$ cat config.mk
export PLATFORM = ihp-sg13g2
export DESIGN_NAME = uart_port
export DESIGN_NICKNAME = d
export VERILOG_FILES = /design/src/rtl/uart_pkg.sv /design/src/rtl/uart_rx.sv /design/src/rtl/uart_port.sv
export SDC_FILE = /design/constraint.sdc
export NUM_CORES = 1
export LEC_CHECK = 0
export BUFFER_PORTS_ARGS = -buffer_cell sg13g2_buf_1
export CORE_MARGIN = 20
export CORE_UTILIZATION = 65
export DETAILED_ROUTE_END_ITERATION = 12
export PLACE_DENSITY = 0.92
export SYNTH_ARGS = -nofsm -noshare
export SYNTH_HDL_FRONTEND = slang
export SYNTH_SLANG_ARGS = --single-unit
$ cat constraint.sdc
create_clock -name clk -period 4.9 [get_ports clk]
set_clock_uncertainty 0.2 [all_clocks]
set_input_delay 0.245 -clock clk [delete_from_list [all_inputs] [get_ports clk]]
set_output_delay 0.245 -clock clk [all_outputs]
set_load 0.005 [all_outputs]
$ cat src/rtl/uart_pkg.sv
// uart_pkg: shared definitions for the memory-mapped UART.
// Holds the register map, STATUS bit positions, the state type used by both
// the TX and RX state machines, and the minimum divisor with its clamp helper.
package uart_pkg;

    localparam logic [1:0] UART_DATA_ADDR   = 2'b00;
    localparam logic [1:0] UART_STATUS_ADDR = 2'b01;
    localparam logic [1:0] UART_DIV_ADDR    = 2'b10;
    localparam logic [1:0] UART_IRQEN_ADDR  = 2'b11;

    localparam int STAT_TX_BUSY    = 0;
    localparam int STAT_RX_VALID   = 1;
    localparam int STAT_TX_DONE    = 2;
    localparam int STAT_RX_OVERRUN = 3;
    localparam int STAT_FRAME_ERR  = 4;

    localparam logic [15:0] DIV_MIN = 16'd2;

    typedef enum logic [1:0] {
        ST_IDLE,
        ST_START,
        ST_DATA,
        ST_STOP
    } uart_state_t;

    // Divisors below the minimum would leave no room for a mid-bit sample.
    function automatic logic [15:0] clamp_div(input logic [15:0] d);
        return (d < DIV_MIN) ? DIV_MIN : d;
    endfunction

endpackage

$ cat src/rtl/uart_rx.sv
// uart_rx: 8N1 receiver.
// Ports:
//   clk, rst        - system clock, asynchronous active-low reset
//   rx              - asynchronous serial input
//   div             - current baud divisor (clk cycles per bit), latched per frame
//   byte_out        - received byte, valid while byte_valid is high
//   byte_valid      - one-cycle pulse when a frame's stop bit is sampled
//   frame_err       - one-cycle pulse, coincident with byte_valid, stop bit low
//
// state   | meaning
// IDLE    | waiting for a falling edge on the synchronised line
// START   | counting to the middle of the start bit, rejecting glitches
// DATA    | sampling 8 data bits, LSB first
// STOP    | sampling the stop bit, then handing the byte out
module uart_rx
    import uart_pkg::*;
(
    input  logic        clk,
    input  logic        rst,
    input  logic        rx,
    input  logic [15:0] div,
    output logic [7:0]  byte_out,
    output logic        byte_valid,
    output logic        frame_err
);

    logic        rx_meta;
    logic        rx_sync;
    uart_state_t state;
    logic [15:0] cnt;
    logic [15:0] div_lat;
    logic [2:0]  bit_idx;
    logic [7:0]  shift;
    logic        tick;

    assign tick = (cnt == 16'd0);

    always_ff @(posedge clk or negedge rst) begin
        if (!rst) begin
            rx_meta <= 1'b1;
            rx_sync <= 1'b1;
        end else begin
            rx_meta <= rx;
            rx_sync <= rx_meta;
        end
    end

    always_ff @(posedge clk or negedge rst) begin
        if (!rst) begin
            state   <= ST_IDLE;
            cnt     <= '0;
            div_lat <= DIV_MIN;
            bit_idx <= '0;
            shift   <= '0;
        end else begin
            case (state)
                ST_IDLE: begin
                    // Falling edge about to leave the synchroniser: acting on it
                    // now keeps the start-detect latency at two flops.
                    if (rx_sync && !rx_meta) begin
                        state   <= ST_START;
                        div_lat <= div;
                        cnt     <= {1'b0, div[15:1]} - 16'd1;
                    end
                end
                ST_START: begin
                    if (tick) begin
                        if (rx_sync) begin
                            state <= ST_IDLE;
                        end else begin
                            state   <= ST_DATA;
                            cnt     <= div_lat - 16'd1;
                            bit_idx <= '0;
                        end
                    end else begin
                        cnt <= cnt - 16'd1;
                    end
                end
                ST_DATA: begin
                    if (tick) begin
                        shift <= {rx_sync, shift[7:1]};
                        cnt   <= div_lat - 16'd1;
                        if (bit_idx == 3'd7) begin
                            state <= ST_STOP;
                        end else begin
                            bit_idx <= bit_idx + 3'd1;
                        end
                    end else begin
                        cnt <= cnt - 16'd1;
                    end
                end
                ST_STOP: begin
                    if (tick) begin
                        state <= ST_IDLE;
                    end else begin
                        cnt <= cnt - 16'd1;
                    end
                end
                default: state <= ST_IDLE;
            endcase
        end
    end

    assign byte_out   = shift;
    assign byte_valid = (state == ST_STOP) && tick;
    assign frame_err  = byte_valid && !rx_sync;

endmodule

$ cat src/rtl/uart_port.sv
// uart_port: memory-mapped 8N1 UART transceiver for the peripheral bus.
// Ports:
//   clk, rst   - system clock, asynchronous active-low reset
//   data_in    - CPU write data
//   data_out   - combinational read data for address (0 when ce is low)
//   address    - register select: DATA, STATUS, DIV, IRQEN
//   rw         - 1 = write, 0 = read
//   ce         - chip enable from the address decoder
//   irq        - registered level interrupt
//   tx         - serial output, idle high
//   rx         - asynchronous serial input
//
// state   | meaning
// IDLE    | line high, waiting for a DATA write
// START   | driving the start bit for one divisor period
// DATA    | driving 8 data bits, LSB first
// STOP    | driving the stop bit; tx_done is raised when it ends
module uart_port
    import uart_pkg::*;
#(
    parameter int          DATA_WIDTH = 32,
    parameter logic [15:0] DIV_RESET  = 16'd217
) (
    input  logic                  clk,
    input  logic                  rst,
    input  logic [DATA_WIDTH-1:0] data_in,
    output logic [DATA_WIDTH-1:0] data_out,
    input  logic [1:0]            address,
    input  logic                  rw,
    input  logic                  ce,
    output logic                  irq,
    output logic                  tx,
    input  logic                  rx
);

    logic [15:0] div_reg;
    logic [2:0]  irqen;
    logic        tx_done;
    logic        rx_valid;
    logic        rx_overrun;
    logic        frame_err;
    logic [7:0]  rx_byte;

    uart_state_t tx_state;
    logic [15:0] tx_cnt;
    logic [15:0] tx_div;
    logic [2:0]  tx_bit;
    logic [7:0]  tx_shift;
    logic        tx_busy;

    logic [7:0]  rx_byte_new;
    logic        rx_byte_valid;
    logic        rx_frame_err;

    logic data_wr, data_rd, stat_wr, div_wr, irqen_wr;
    logic tx_start, tx_finish;
    logic unused_data_in;

    assign unused_data_in = ^data_in[DATA_WIDTH-1:16];

    assign data_wr  = ce &  rw && (address == UART_DATA_ADDR);
    assign data_rd  = ce & ~rw && (address == UART_DATA_ADDR);
    assign stat_wr  = ce &  rw && (address == UART_STATUS_ADDR);
    assign div_wr   = ce &  rw && (address == UART_DIV_ADDR);
    assign irqen_wr = ce &  rw && (address == UART_IRQEN_ADDR);

    assign tx_busy   = (tx_state != ST_IDLE);
    assign tx_start  = data_wr && !tx_busy;
    assign tx_finish = (tx_state == ST_STOP) && (tx_cnt == 16'd0);

    uart_rx u_rx (
        .clk        (clk),
        .rst        (rst),
        .rx         (rx),
        .div        (div_reg),
        .byte_out   (rx_byte_new),
        .byte_valid (rx_byte_valid),
        .frame_err  (rx_frame_err)
    );

    // tx is the state one cycle late, so the line falls on the edge after the
    // accepting write while each bit still lasts exactly one divisor period.
    always_ff @(posedge clk or negedge rst) begin
        if (!rst) begin
            tx_state <= ST_IDLE;
            tx_cnt   <= '0;
            tx_div   <= DIV_RESET;
            tx_bit   <= '0;
            tx_shift <= '0;
            tx       <= 1'b1;
        end else begin
            tx <= (tx_state == ST_START) ? 1'b0 :
                  (tx_state == ST_DATA)  ? tx_shift[0] : 1'b1;
            case (tx_state)
                ST_IDLE: begin
                    if (tx_start) begin
                        tx_state <= ST_START;
                        tx_shift <= data_in[7:0];
                        tx_div   <= div_reg;
                        tx_cnt   <= div_reg - 16'd1;
                    end
                end
                ST_START: begin
                    if (tx_cnt == 16'd0) begin
                        tx_state <= ST_DATA;
                        tx_cnt   <= tx_div - 16'd1;
                        tx_bit   <= '0;
                    end else begin
                        tx_cnt <= tx_cnt - 16'd1;
                    end
                end
                ST_DATA: begin
                    if (tx_cnt == 16'd0) begin
                        tx_cnt   <= tx_div - 16'd1;
                        tx_shift <= {1'b0, tx_shift[7:1]};
                        if (tx_bit == 3'd7) begin
                            tx_state <= ST_STOP;
                        end else begin
                            tx_bit <= tx_bit + 3'd1;
                        end
                    end else begin
                        tx_cnt <= tx_cnt - 16'd1;
                    end
                end
                ST_STOP: begin
                    if (tx_cnt == 16'd0) begin
                        tx_state <= ST_IDLE;
                    end else begin
                        tx_cnt <= tx_cnt - 16'd1;
                    end
                end
                default: tx_state <= ST_IDLE;
            endcase
        end
    end

    // Flag updates: a set event always takes priority over a clear on the same edge.
    always_ff @(posedge clk or negedge rst) begin
        if (!rst) begin
            div_reg    <= DIV_RESET;
            irqen      <= '0;
            tx_done    <= 1'b0;
            rx_valid   <= 1'b0;
            rx_overrun <= 1'b0;
            frame_err  <= 1'b0;
            rx_byte    <= '0;
            irq        <= 1'b0;
        end else begin
            if (div_wr) begin
                div_reg <= clamp_div(data_in[15:0]);
            end
            if (irqen_wr) begin
                irqen <= data_in[2:0];
            end

            if (tx_finish) begin
                tx_done <= 1'b1;
            end else if (tx_start || (stat_wr && data_in[STAT_TX_DONE])) begin
                tx_done <= 1'b0;
            end

            if (rx_byte_valid) begin
                rx_valid <= 1'b1;
                rx_byte  <= rx_byte_new;
            end else if (data_rd) begin
                rx_valid <= 1'b0;
            end

            if (rx_byte_valid && rx_valid) begin
                rx_overrun <= 1'b1;
            end else if (stat_wr && data_in[STAT_RX_OVERRUN]) begin
                rx_overrun <= 1'b0;
            end

            if (rx_frame_err) begin
                frame_err <= 1'b1;
            end else if (stat_wr && data_in[STAT_FRAME_ERR]) begin
                frame_err <= 1'b0;
            end

            irq <= (irqen[0] & tx_done) | (irqen[1] & rx_valid) |
                   (irqen[2] & (rx_overrun | frame_err));
        end
    end

    always_comb begin
        data_out = '0;
        if (ce) begin
            case (address)
                UART_DATA_ADDR:   data_out[7:0] = rx_byte;
                UART_STATUS_ADDR: begin
                    data_out[STAT_TX_BUSY]    = tx_busy;
                    data_out[STAT_RX_VALID]   = rx_valid;
                    data_out[STAT_TX_DONE]    = tx_done;
                    data_out[STAT_RX_OVERRUN] = rx_overrun;
                    data_out[STAT_FRAME_ERR]  = frame_err;
                end
                UART_DIV_ADDR:    data_out[15:0] = div_reg;
                default:          data_out[2:0] = irqen;
            endcase
        end
    end

endmodule

; After elaboration in Yosys (flattened, before gate mapping)
; Cells that the tools add are included.
[op_classes]
add_sub_neg = 8
order_cmp = 1
eq_ne = 27
mux = 51
bitwise = 9
reduce_logical = 42
[ops]
columns = op, n
row1 = 16-bit 2-to-1 mux, 10
row2 = "16-bit by 1-bit subtractor with 16-bit output, second input constant", 5
row3 = 16-bit one-hot mux with 4 select lines, 1
row4 = 16-bit one-hot mux with 3 select lines, 1
row5 = 16-bit zero test, 2
row6 = 8-bit 2-to-1 mux, 3
row7 = 2-bit 2-to-1 mux, 11
row8 = 3-bit 2-to-1 mux, 7
row9 = 3-bit one-hot mux with 2 select lines, 3
row10 = "16-bit by 2-bit less-than comparator with 1-bit output, second input constant", 1
row11 = "2-bit != test, second input constant", 8
row12 = 2-bit one-hot mux with 4 select lines, 2
row13 = 8-bit one-hot mux with 2 select lines, 1
row14 = 2-bit nonzero test, 8
row15 = "15-bit by 1-bit subtractor with 16-bit output, second input constant", 1
row16 = 5-bit AND reduction, 3
row17 = 1-bit logical AND, 14
row18 = "2-bit by 1-bit != test with 1-bit output, second input constant", 7
row19 = "2-bit == test, second input constant", 6
row20 = 1-bit 2-to-1 mux, 10
row21 = 3-bit one-hot mux with 3 select lines, 1
row22 = 2-bit AND reduction, 4
row23 = "3-bit by 1-bit adder with 3-bit output, second input constant", 2
row24 = "2-bit by 1-bit == test with 1-bit output, second input constant", 3
row25 = 12 further kinds, 24
[totals]
regBits = 125
out_inout_bits = 34
word_cells = 159

; Longest topological paths before layout
; Gate-level depths: netlist of the first run.
[depth]
ltp_word = 6
mapped_depth = 11
depth_no_buf = 7

; Hierarchy
; A second synthesis of the first run with hierarchy kept.
[unflattened]
cells_unflattened = 837
area_unflattened_um2 = 13400.3
[modules_own_cells]
columns = module, instances, cells_per_inst, area_each_um2
row1 = uart_port, 1, 507, 8169.6
row2 = uart_rx, 1, 330, 5230.7

; Worst setup path before layout of the first run
; OpenSTA, ideal clock, no wires.
[synth_timing]
path_type = register to register
from = register u_rx.cnt[0]
to = register u_rx.cnt[11]
setup_time_ns = 0.127
arrival_time_ns = 1.350
required_time_ns = 4.573
setup_slack_ns = 3.223
path_stages_with_launch = 12
n_path_buf = 5
cell_sequence = dfrbpq_1 -> buf_8 -> or4_1 -> buf_4 -> or4_1 -> buf_4 -> nor4_2 -> a21o_1 -> buf_2 -> buf_8 -> a22oi_1 -> o21ai_1
[synth_between]
elab_chain_cells = 3
word_cells_on_any_way = 9
cone_classes = add/sub: 1 / eq/ne: 2 / mux: 4 / reduce/logical: 2
[synth_lines]
columns = item, line
row1 = "start, declared", uart_rx.sv:30  ; logic [15:0] cnt;
row2 = "start signal, assigned", uart_rx.sv:63  ; cnt <= {1'b0, div[15:1]} - 16'd1;
row3 = "start signal, assigned", uart_rx.sv:72  ; cnt <= div_lat - 16'd1;
row4 = "start signal, assigned", uart_rx.sv:76  ; cnt <= cnt - 16'd1;
row5 = 16-bit by 1-bit subtractor with 16-bit output or 16-bit zero test (tied branches), --
row6 = 16-bit 2-to-1 mux (tied with other cells), uart_rx.sv:93  ; if (tick) begin
row7 = 16-bit one-hot mux with 4 select lines or 3-bit AND reduction (tied branches), --
; Several ways; a longest one is shown, not always the timed one. The select of a mux whose other input is x is not followed.
; A chain may end at the register's enable or synchronous reset.

; Worst setup path in the final report of the first run
[layout_timing]
from = register tx_cnt[7]
to = register tx_shift[4]
[layout_between]
elab_chain_cells = 3
[layout_lines]
columns = item, line
row1 = "start, declared", uart_port.sv:45  ; logic [15:0] tx_cnt;
row2 = "start signal, assigned", uart_port.sv:100  ; tx_cnt <= div_reg - 16'd1;
row3 = "start signal, assigned", uart_port.sv:106  ; tx_cnt <= tx_div - 16'd1;
row4 = "start signal, assigned", uart_port.sv:109  ; tx_cnt <= tx_cnt - 16'd1;
row5 = 16-bit zero test, uart_port.sv:113  ; if (tx_cnt == 16'd0) begin
row6 = 2-bit != test (no line), --
row7 = 3-bit AND reduction (no line), --
row8 = "end signal, assigned", uart_port.sv:98  ; tx_shift <= data_in[7:0];
row9 = "end signal, assigned", uart_port.sv:115  ; tx_shift <= {1'b0, tx_shift[7:1]};
row10 = "end, declared", uart_port.sv:48  ; logic [7:0] tx_shift;
; Every way passes these cells.

==> qor.csv, run 1 <==
metric,value,unit
status,"finished, violations left",
violations,fanout limit,
crit_fanout,8,
place_area,13900,um^2
route.detailed.drc,0,
powerDensity,251,nW/um^2
routedWlPerCell,37.6,um
place_congestion,0.545,
synth_cell_type_count,36,
diodes,0,
p_sw,1030,uW
p_int,2930,uW
hold_ws,0.0191,ns
yosys.area.top_type,dfrbpq_1,
cts_tree,built,
hold_viol_final,0,
postSynthAreaPerCell,15.5,um^2
ioPinCount,73,
synth_seq_cells,125,
p_seq_frac,0.473,
ys_warn_count,1,
clock_sinks,125,
min_period,2.26,ns
cp-end-kind,flop,
vdd_drop_max,3.34,mV
tightest_slew,0.512,ns
dpl.hpwl,21100,um
grt_pass1_vias,7609,
slew_viol_final,0,
htree_levels,5,
setup_violations,0,
routed_via_density,8.12,
start_util,0.679,
start_kind,flop,
worst_ep_required_time,4.92,ns
p_leak,0.440,uW
path_clk_slew,0.02,ns
crit_type,reg2reg,
grt_pass1_wl,56600,um
power_frac_clock,0.350,
routed_wl,37400,um
insertion_delay,0.37,ns
root_buffer,buf_8,
r2r_slack,2.64,ns
swShare,0.261,
areaGrowthSynthToFinish,14.2,%
grt_setup_unrepaired,false,
coreArea,20300,um^2
cts_buffers,49,
maxCapViolations,0,
taps,0,
postRouteAntennaNets,0,
rows,37,
p_total,3960,uW
hold_class,reg2reg,
drtIter0Drc,948,
antenna_found_initial,0,
pwr-share-comb,0.177,
drv_fanout,1,
fin_tns_setup,0,ns
fmax,0.443,GHz
slew_headroom,0.796,
grt_max_degree,17,
gr-total-overflow,0,
grtUsageTotal,0.147,
post_cts_resize_count,0,
design_area,15800,um^2
drive_gt1_frac,0.0614,
cp.arrival,2.28,ns
port_buffers,40,
clockBufferDepth,3,
netlist_instances,890,
die_area,34500,um^2
chipHeight,186,um
syn-cell-area,13800,um^2
drt_first_pass_iters,7,
fin_nets,1032,
seq_area_frac_synth,0.444,
vias,8075,
synthTopCellsByArea,"dfrbpq_1 (44%), o21ai_1 (6.9%), mux2_1 (6.3%), nand2_1 (4.0%), nor2_1 (3.6%)",
die_w,186,um
synth_top_cell_area_share,0.444,
fin_crit_sh,0.461,
post-route-util,0.775,
-- cell usage in the layout, fill, tap and decap left out, types with 5 or more instances in the layout --
master,Yosys,final
a21o_1,12,12
a21oi_1,55,55
a221oi_1,13,13
a22oi_1,26,26
and2_1,36,36
buf_1,65,105
buf_16,0,16
buf_8,3,33
dfrbpq_1,125,125
dlygate4sd3_1,0,19
inv_1,31,34
mux2_1,48,48
nand2_1,76,76
nand2b_1,26,26
nand3_1,20,20
nand4_1,5,5
nor2_1,69,69
nor2b_1,20,20
nor3_1,25,25
nor4_1,19,19
o21ai_1,105,105
or2_1,8,8
or3_1,6,6
or4_1,7,7
tielo,1,16
xnor2_1,31,31
xor2_1,17,17
-- final timing paths --
kind / start / to / depth (start not counted)
setup / recovery: tx_cnt[7] / tx_shift[4] / 9
hold reg to reg: u_rx.rx_meta / u_rx.rx_sync / 0
hold / removal: u_rx.rx_meta / u_rx.rx_sync / 0
min in group asynchronous: rst / u_rx.byte_out[6] / 2
max in group asynchronous: rst / tx_cnt[6] / 6
setup reg to reg: tx_cnt[7] / tx_shift[4] / 9
-- metrics by stage --
stage	worst slack [ns]	cells
floorplan	3.22	905
global placement	2.94	923
detailed placement	2.91	923
CTS	2.78	994
global route	2.51	994
finish	2.64	994
-- cell families after synthesis --
kind of cell | count (synthesis) | synth area share
flip-flops | 125 | 0.444
buffers and inverters | 118 | 0.0664
multiplexers | 51 | 0.0714
AND/OR/NAND/NOR | 333 | 0.214
XOR/XNOR | 48 | 0.0505
other | 1 | 0.000526
AO/OA/AOI/OAI | 214 | 0.153
-- synth_stat cells (all sizes together) --
| cell type | number |
|---|---|
| nand3b | 2 |
| tielo | 1 |
| and4 | 1 |
| nor4 | 23 |
| inv | 31 |
| o21ai | 105 |
| and3 | 4 |
| or2 | 8 |
| nand3 | 20 |
| nor2 | 71 |
| mux4 | 3 |
| nand2b | 26 |
| dfrbpq | 125 |
| a221oi | 13 |
| xnor2 | 31 |
| a21oi | 58 |
| or4 | 7 |
| nor2b | 20 |
| nand2 | 78 |
| and2 | 36 |
| a22oi | 26 |
| or3 | 6 |
| xor2 | 17 |
| a21o | 12 |
| nand4 | 5 |
| mux2 | 48 |
| nor3 | 26 |
| buf | 87 |
-- power groups by stage --
stage                     Sequential (uW)  Combinational, uW  Clock, uW
after floorplan                      1770                532          0
after detailed placement             1860                600          0
after global placement               1850                577          0
final                                1870                699       1390
after global routing                 1890                753       1430
after CTS                            1860                646       1370
-- repair_timing --
item                       4_1_cts  5_1_grt
hold endpoints to repair        29        0
setup endpoints to repair        0        0
hold buffers                    19        0
setup buffers                    0        0
-- layout make-up --
class | instances | area [um^2]
Multi-Input combinational cell | 646 | 6760
Clock inverter | 3 | 16.3
Inverter | 31 | 169
Sequential cell | 125 | 6120
Timing Repair Buffer | 124 | 1070
Tie cell | 16 | 116
Fill cell | 647 | 4580
Clock buffer | 49 | 1500
-- per-layer routing --
| layer | share of wire | wire length, um | track usage | vias up |
|---|---|---|---|---|
| Metal5 | 0.0073 | 273 | 0 | - |
| Metal4 | 0.18 | 6820 | 0.0407 | 47 |
| Metal3 | 0.39 | 14500 | 0.195 | 932 |
| Metal2 | 0.42 | 15800 | 0.378 | 3742 |
| Metal1 | - | - | - | 3354 |
-- critical path: stages, from the launching register on --
cell      delay [ns]
dfrbpq_1        0.21
nor4_1          0.28
and4_1          0.32
and2_1          0.15
buf_1           0.20
nand2_2         0.13
a21oi_2         0.19
buf_1           0.24
nor2_1          0.08
a21oi_1         0.11
Power figures use the tool's default switching activity.
==> inputs of run 2 (changes only) <==
--- a/config.mk
+++ b/config.mk
@@ -7,9 +7,9 @@
 export LEC_CHECK = 0
 export BUFFER_PORTS_ARGS = -buffer_cell sg13g2_buf_1
 export CORE_MARGIN = 20
-export CORE_UTILIZATION = 65
+export CORE_UTILIZATION = 60
 export DETAILED_ROUTE_END_ITERATION = 12
-export PLACE_DENSITY = 0.92
+export PLACE_DENSITY = 0.86
 export SYNTH_ARGS = -nofsm -noshare
 export SYNTH_HDL_FRONTEND = slang
 export SYNTH_SLANG_ARGS = --single-unit
==> constraint.sdc (replaced) <==
create_clock -name clk -period 2.2 [get_ports clk]
set_clock_uncertainty 0.2 [all_clocks]
set_input_delay 0.11 -clock clk [delete_from_list [all_inputs] [get_ports clk]]
set_output_delay 0.11 -clock clk [all_outputs]
set_load 0.005 [all_outputs]
==> run 2 against run 1 <==
Net effect: the run still ends with fanout limit unresolved; via count decreased by 11%; critical path depth decreased by 1; power increased by 120%; global-route usage decreased by 3.8 points; sequential power increased by 120%; non-clock buffer count increased by 17; sequential share of layout area decreased by 0.41 points; cell count increased by 1.7%; worst setup slack got worse by 2.3 ns; clock-buffer cell count unchanged; critical path type unchanged.
==> qor.csv, run 2 (same netlist as run 1, synthesis figures left out) <==
metric,value,unit
rows,39,
coreArea,22300,um^2
reg2regPathDepth,8,
cts_tree,built,
metal3_wirelength,13000,um
worst_ep_required_time,2.24,ns
routed_via_density,7.08,
cpMostUsedCell,or4_1,
grtUsageTotal,0.109,
p_sw,2090,uW
path_clk_slew,0.03,ns
grt_pass1_wl,46500,um
dpl.hpwl,20900,um
drive_gt1_frac,0.0643,
taps,0,
wl_metal4,2620,um
root_buffer,buf_8,
die_area,36700,um^2
die_w,192,um
crit_fanout,8,
crit_path_max_incr_delay,0.30,ns
cp_slowest_cell,or4_1,
pre_cts_slack,0.338,ns
drtIter0Drc,768,
hp-start,u_rx.rx_meta,
tightest_slew,0.443,ns
routed_wl,29800,um
place_congestion,0.530,
slew_viol_final,0,
chipHeight,192,um
crit_chain,or4_1 -> or4_1 -> nor4_2 -> a21o_1 -> buf_4 -> nor3_1 -> a21oi_1 -> o21ai_1,
postRouteAntennaNets,0,
routedWlPerCell,29.4,um
fmax,0.529,GHz
drt_first_pass_iters,5,
clock_sinks,125,
diodes,0,
areaGrowthSynthToFinish,15.4,%
grt_pass1_vias,6904,
port_buffers,40,
powerDensity,541,nW/um^2
clockBufferDepth,3,
status,"finished, violations left",
swShare,0.242,
worst_slack,0.308,ns
cts_setup_buffers,0,
final_cell_mix,"dfrbpq_1 (125), buf_1 (116), o21ai_1 (105)",
p_int,6530,uW
post-route-util,0.714,
ioPinCount,73,
p_leak,0.527,uW
place_area,14100,um^2
cp-end-kind,flop,
fin_tns_setup,0,ns
hold_class,reg2reg,
setup_violations,0,
cp.arrival,1.93,ns
design_area,15900,um^2
slew_headroom,0.823,
start_kind,flop,
vdd_drop_max,8.28,mV
min_period,1.89,ns
grt_setup_unrepaired,false,
start_util,0.619,
route.detailed.drc,0,
final_common_cell,dfrbpq_1,
hold_depth,0,
r2r_slack,0.31,ns
fin_nets,1049,
fin_crit_sh,0.860,
drv_fanout,1,
power_frac_clock,0.353,
hold_viol_final,0,
hold_end,u_rx.rx_sync,
r2r-start,u_rx.cnt[0],
crit_family,simple AND/OR/NAND/NOR gates,
insertion_delay,0.37,ns
violations,fanout limit,
gr-total-overflow,0,
htree_levels,5,
crit_path_start,u_rx.cnt[0],
hold_ws,0.00393,ns
nFillCells,929,
grt_max_degree,17,
timing.critical_path.buf_inv,1,
maxCapViolations,0,
r2r_end,u_rx.cnt[2],
pwr-share-comb,0.168,
vias,7162,
crit_type,reg2reg,
metal2Wirelength,14100,um
p_seq_frac,0.479,
top_layer,Metal5,
antenna_found_initial,0,
cts_buffers,49,
run 2: worst max-delay path by stage:
| stage | slack (ns) | end | depth (start not counted) |
|---|---|---|---|
| final | 0.31 | u_rx.cnt[2] | 8 |
| after global routing | 0.14 | u_rx.cnt[2] | 8 |
| after CTS | 0.33 | tx_cnt[1] | 8 |
| after detailed placement | 0.34 | rx_byte[4] | 6 |
| after global placement | 0.37 | rx_byte[1] | 6 |
| after floorplan | 0.52 | u_rx.cnt[11] | 11 |
run 2: timing repair:
action | 4_1_cts | 5_1_grt
hold buffers | 21 | 0
gates resized for setup | 0 | 0
endpoints found under the hold margin | 33 | 0
run 2: metal layers:
metal   global-route usage  vias to the layer above
Metal1                   -                     3391
Metal2               0.276                     3322
Metal3               0.166                      444
Metal4             0.00723                        5
Metal5                   0                        -
run 2: layout make-up:
cell class	count	area (um^2)	share of cell area
Clock inverter	3	16.3	0.00103
Sequential cell	125	6120	0.385
Timing Repair Buffer	141	1240	0.0779
Tie cell	16	116	0.00729
Clock buffer	49	1500	0.0945
Multi-Input combinational cell	646	6760	0.424
Inverter	31	169	0.0106
run 2: per-stage QoR:
stage	std cells	power [uW]
finish	1011	8620
global route	1011	8940
CTS	1011	8570
detailed placement	938	5490
global placement	938	5440
floorplan	905	5140
run 2: power by group through the flow:
stage / combinational (uW) / clock, uW / sequential (uW)
2_1_floorplan: 1190 / 0 / 3950
3_3_place_gp: 1320 / 0 / 4120
3_5_place_dp: 1360 / 0 / 4130
4_1_cts: 1420 / 3040 / 4110
5_1_grt: 1600 / 3160 / 4170
6_report: 1450 / 3050 / 4130
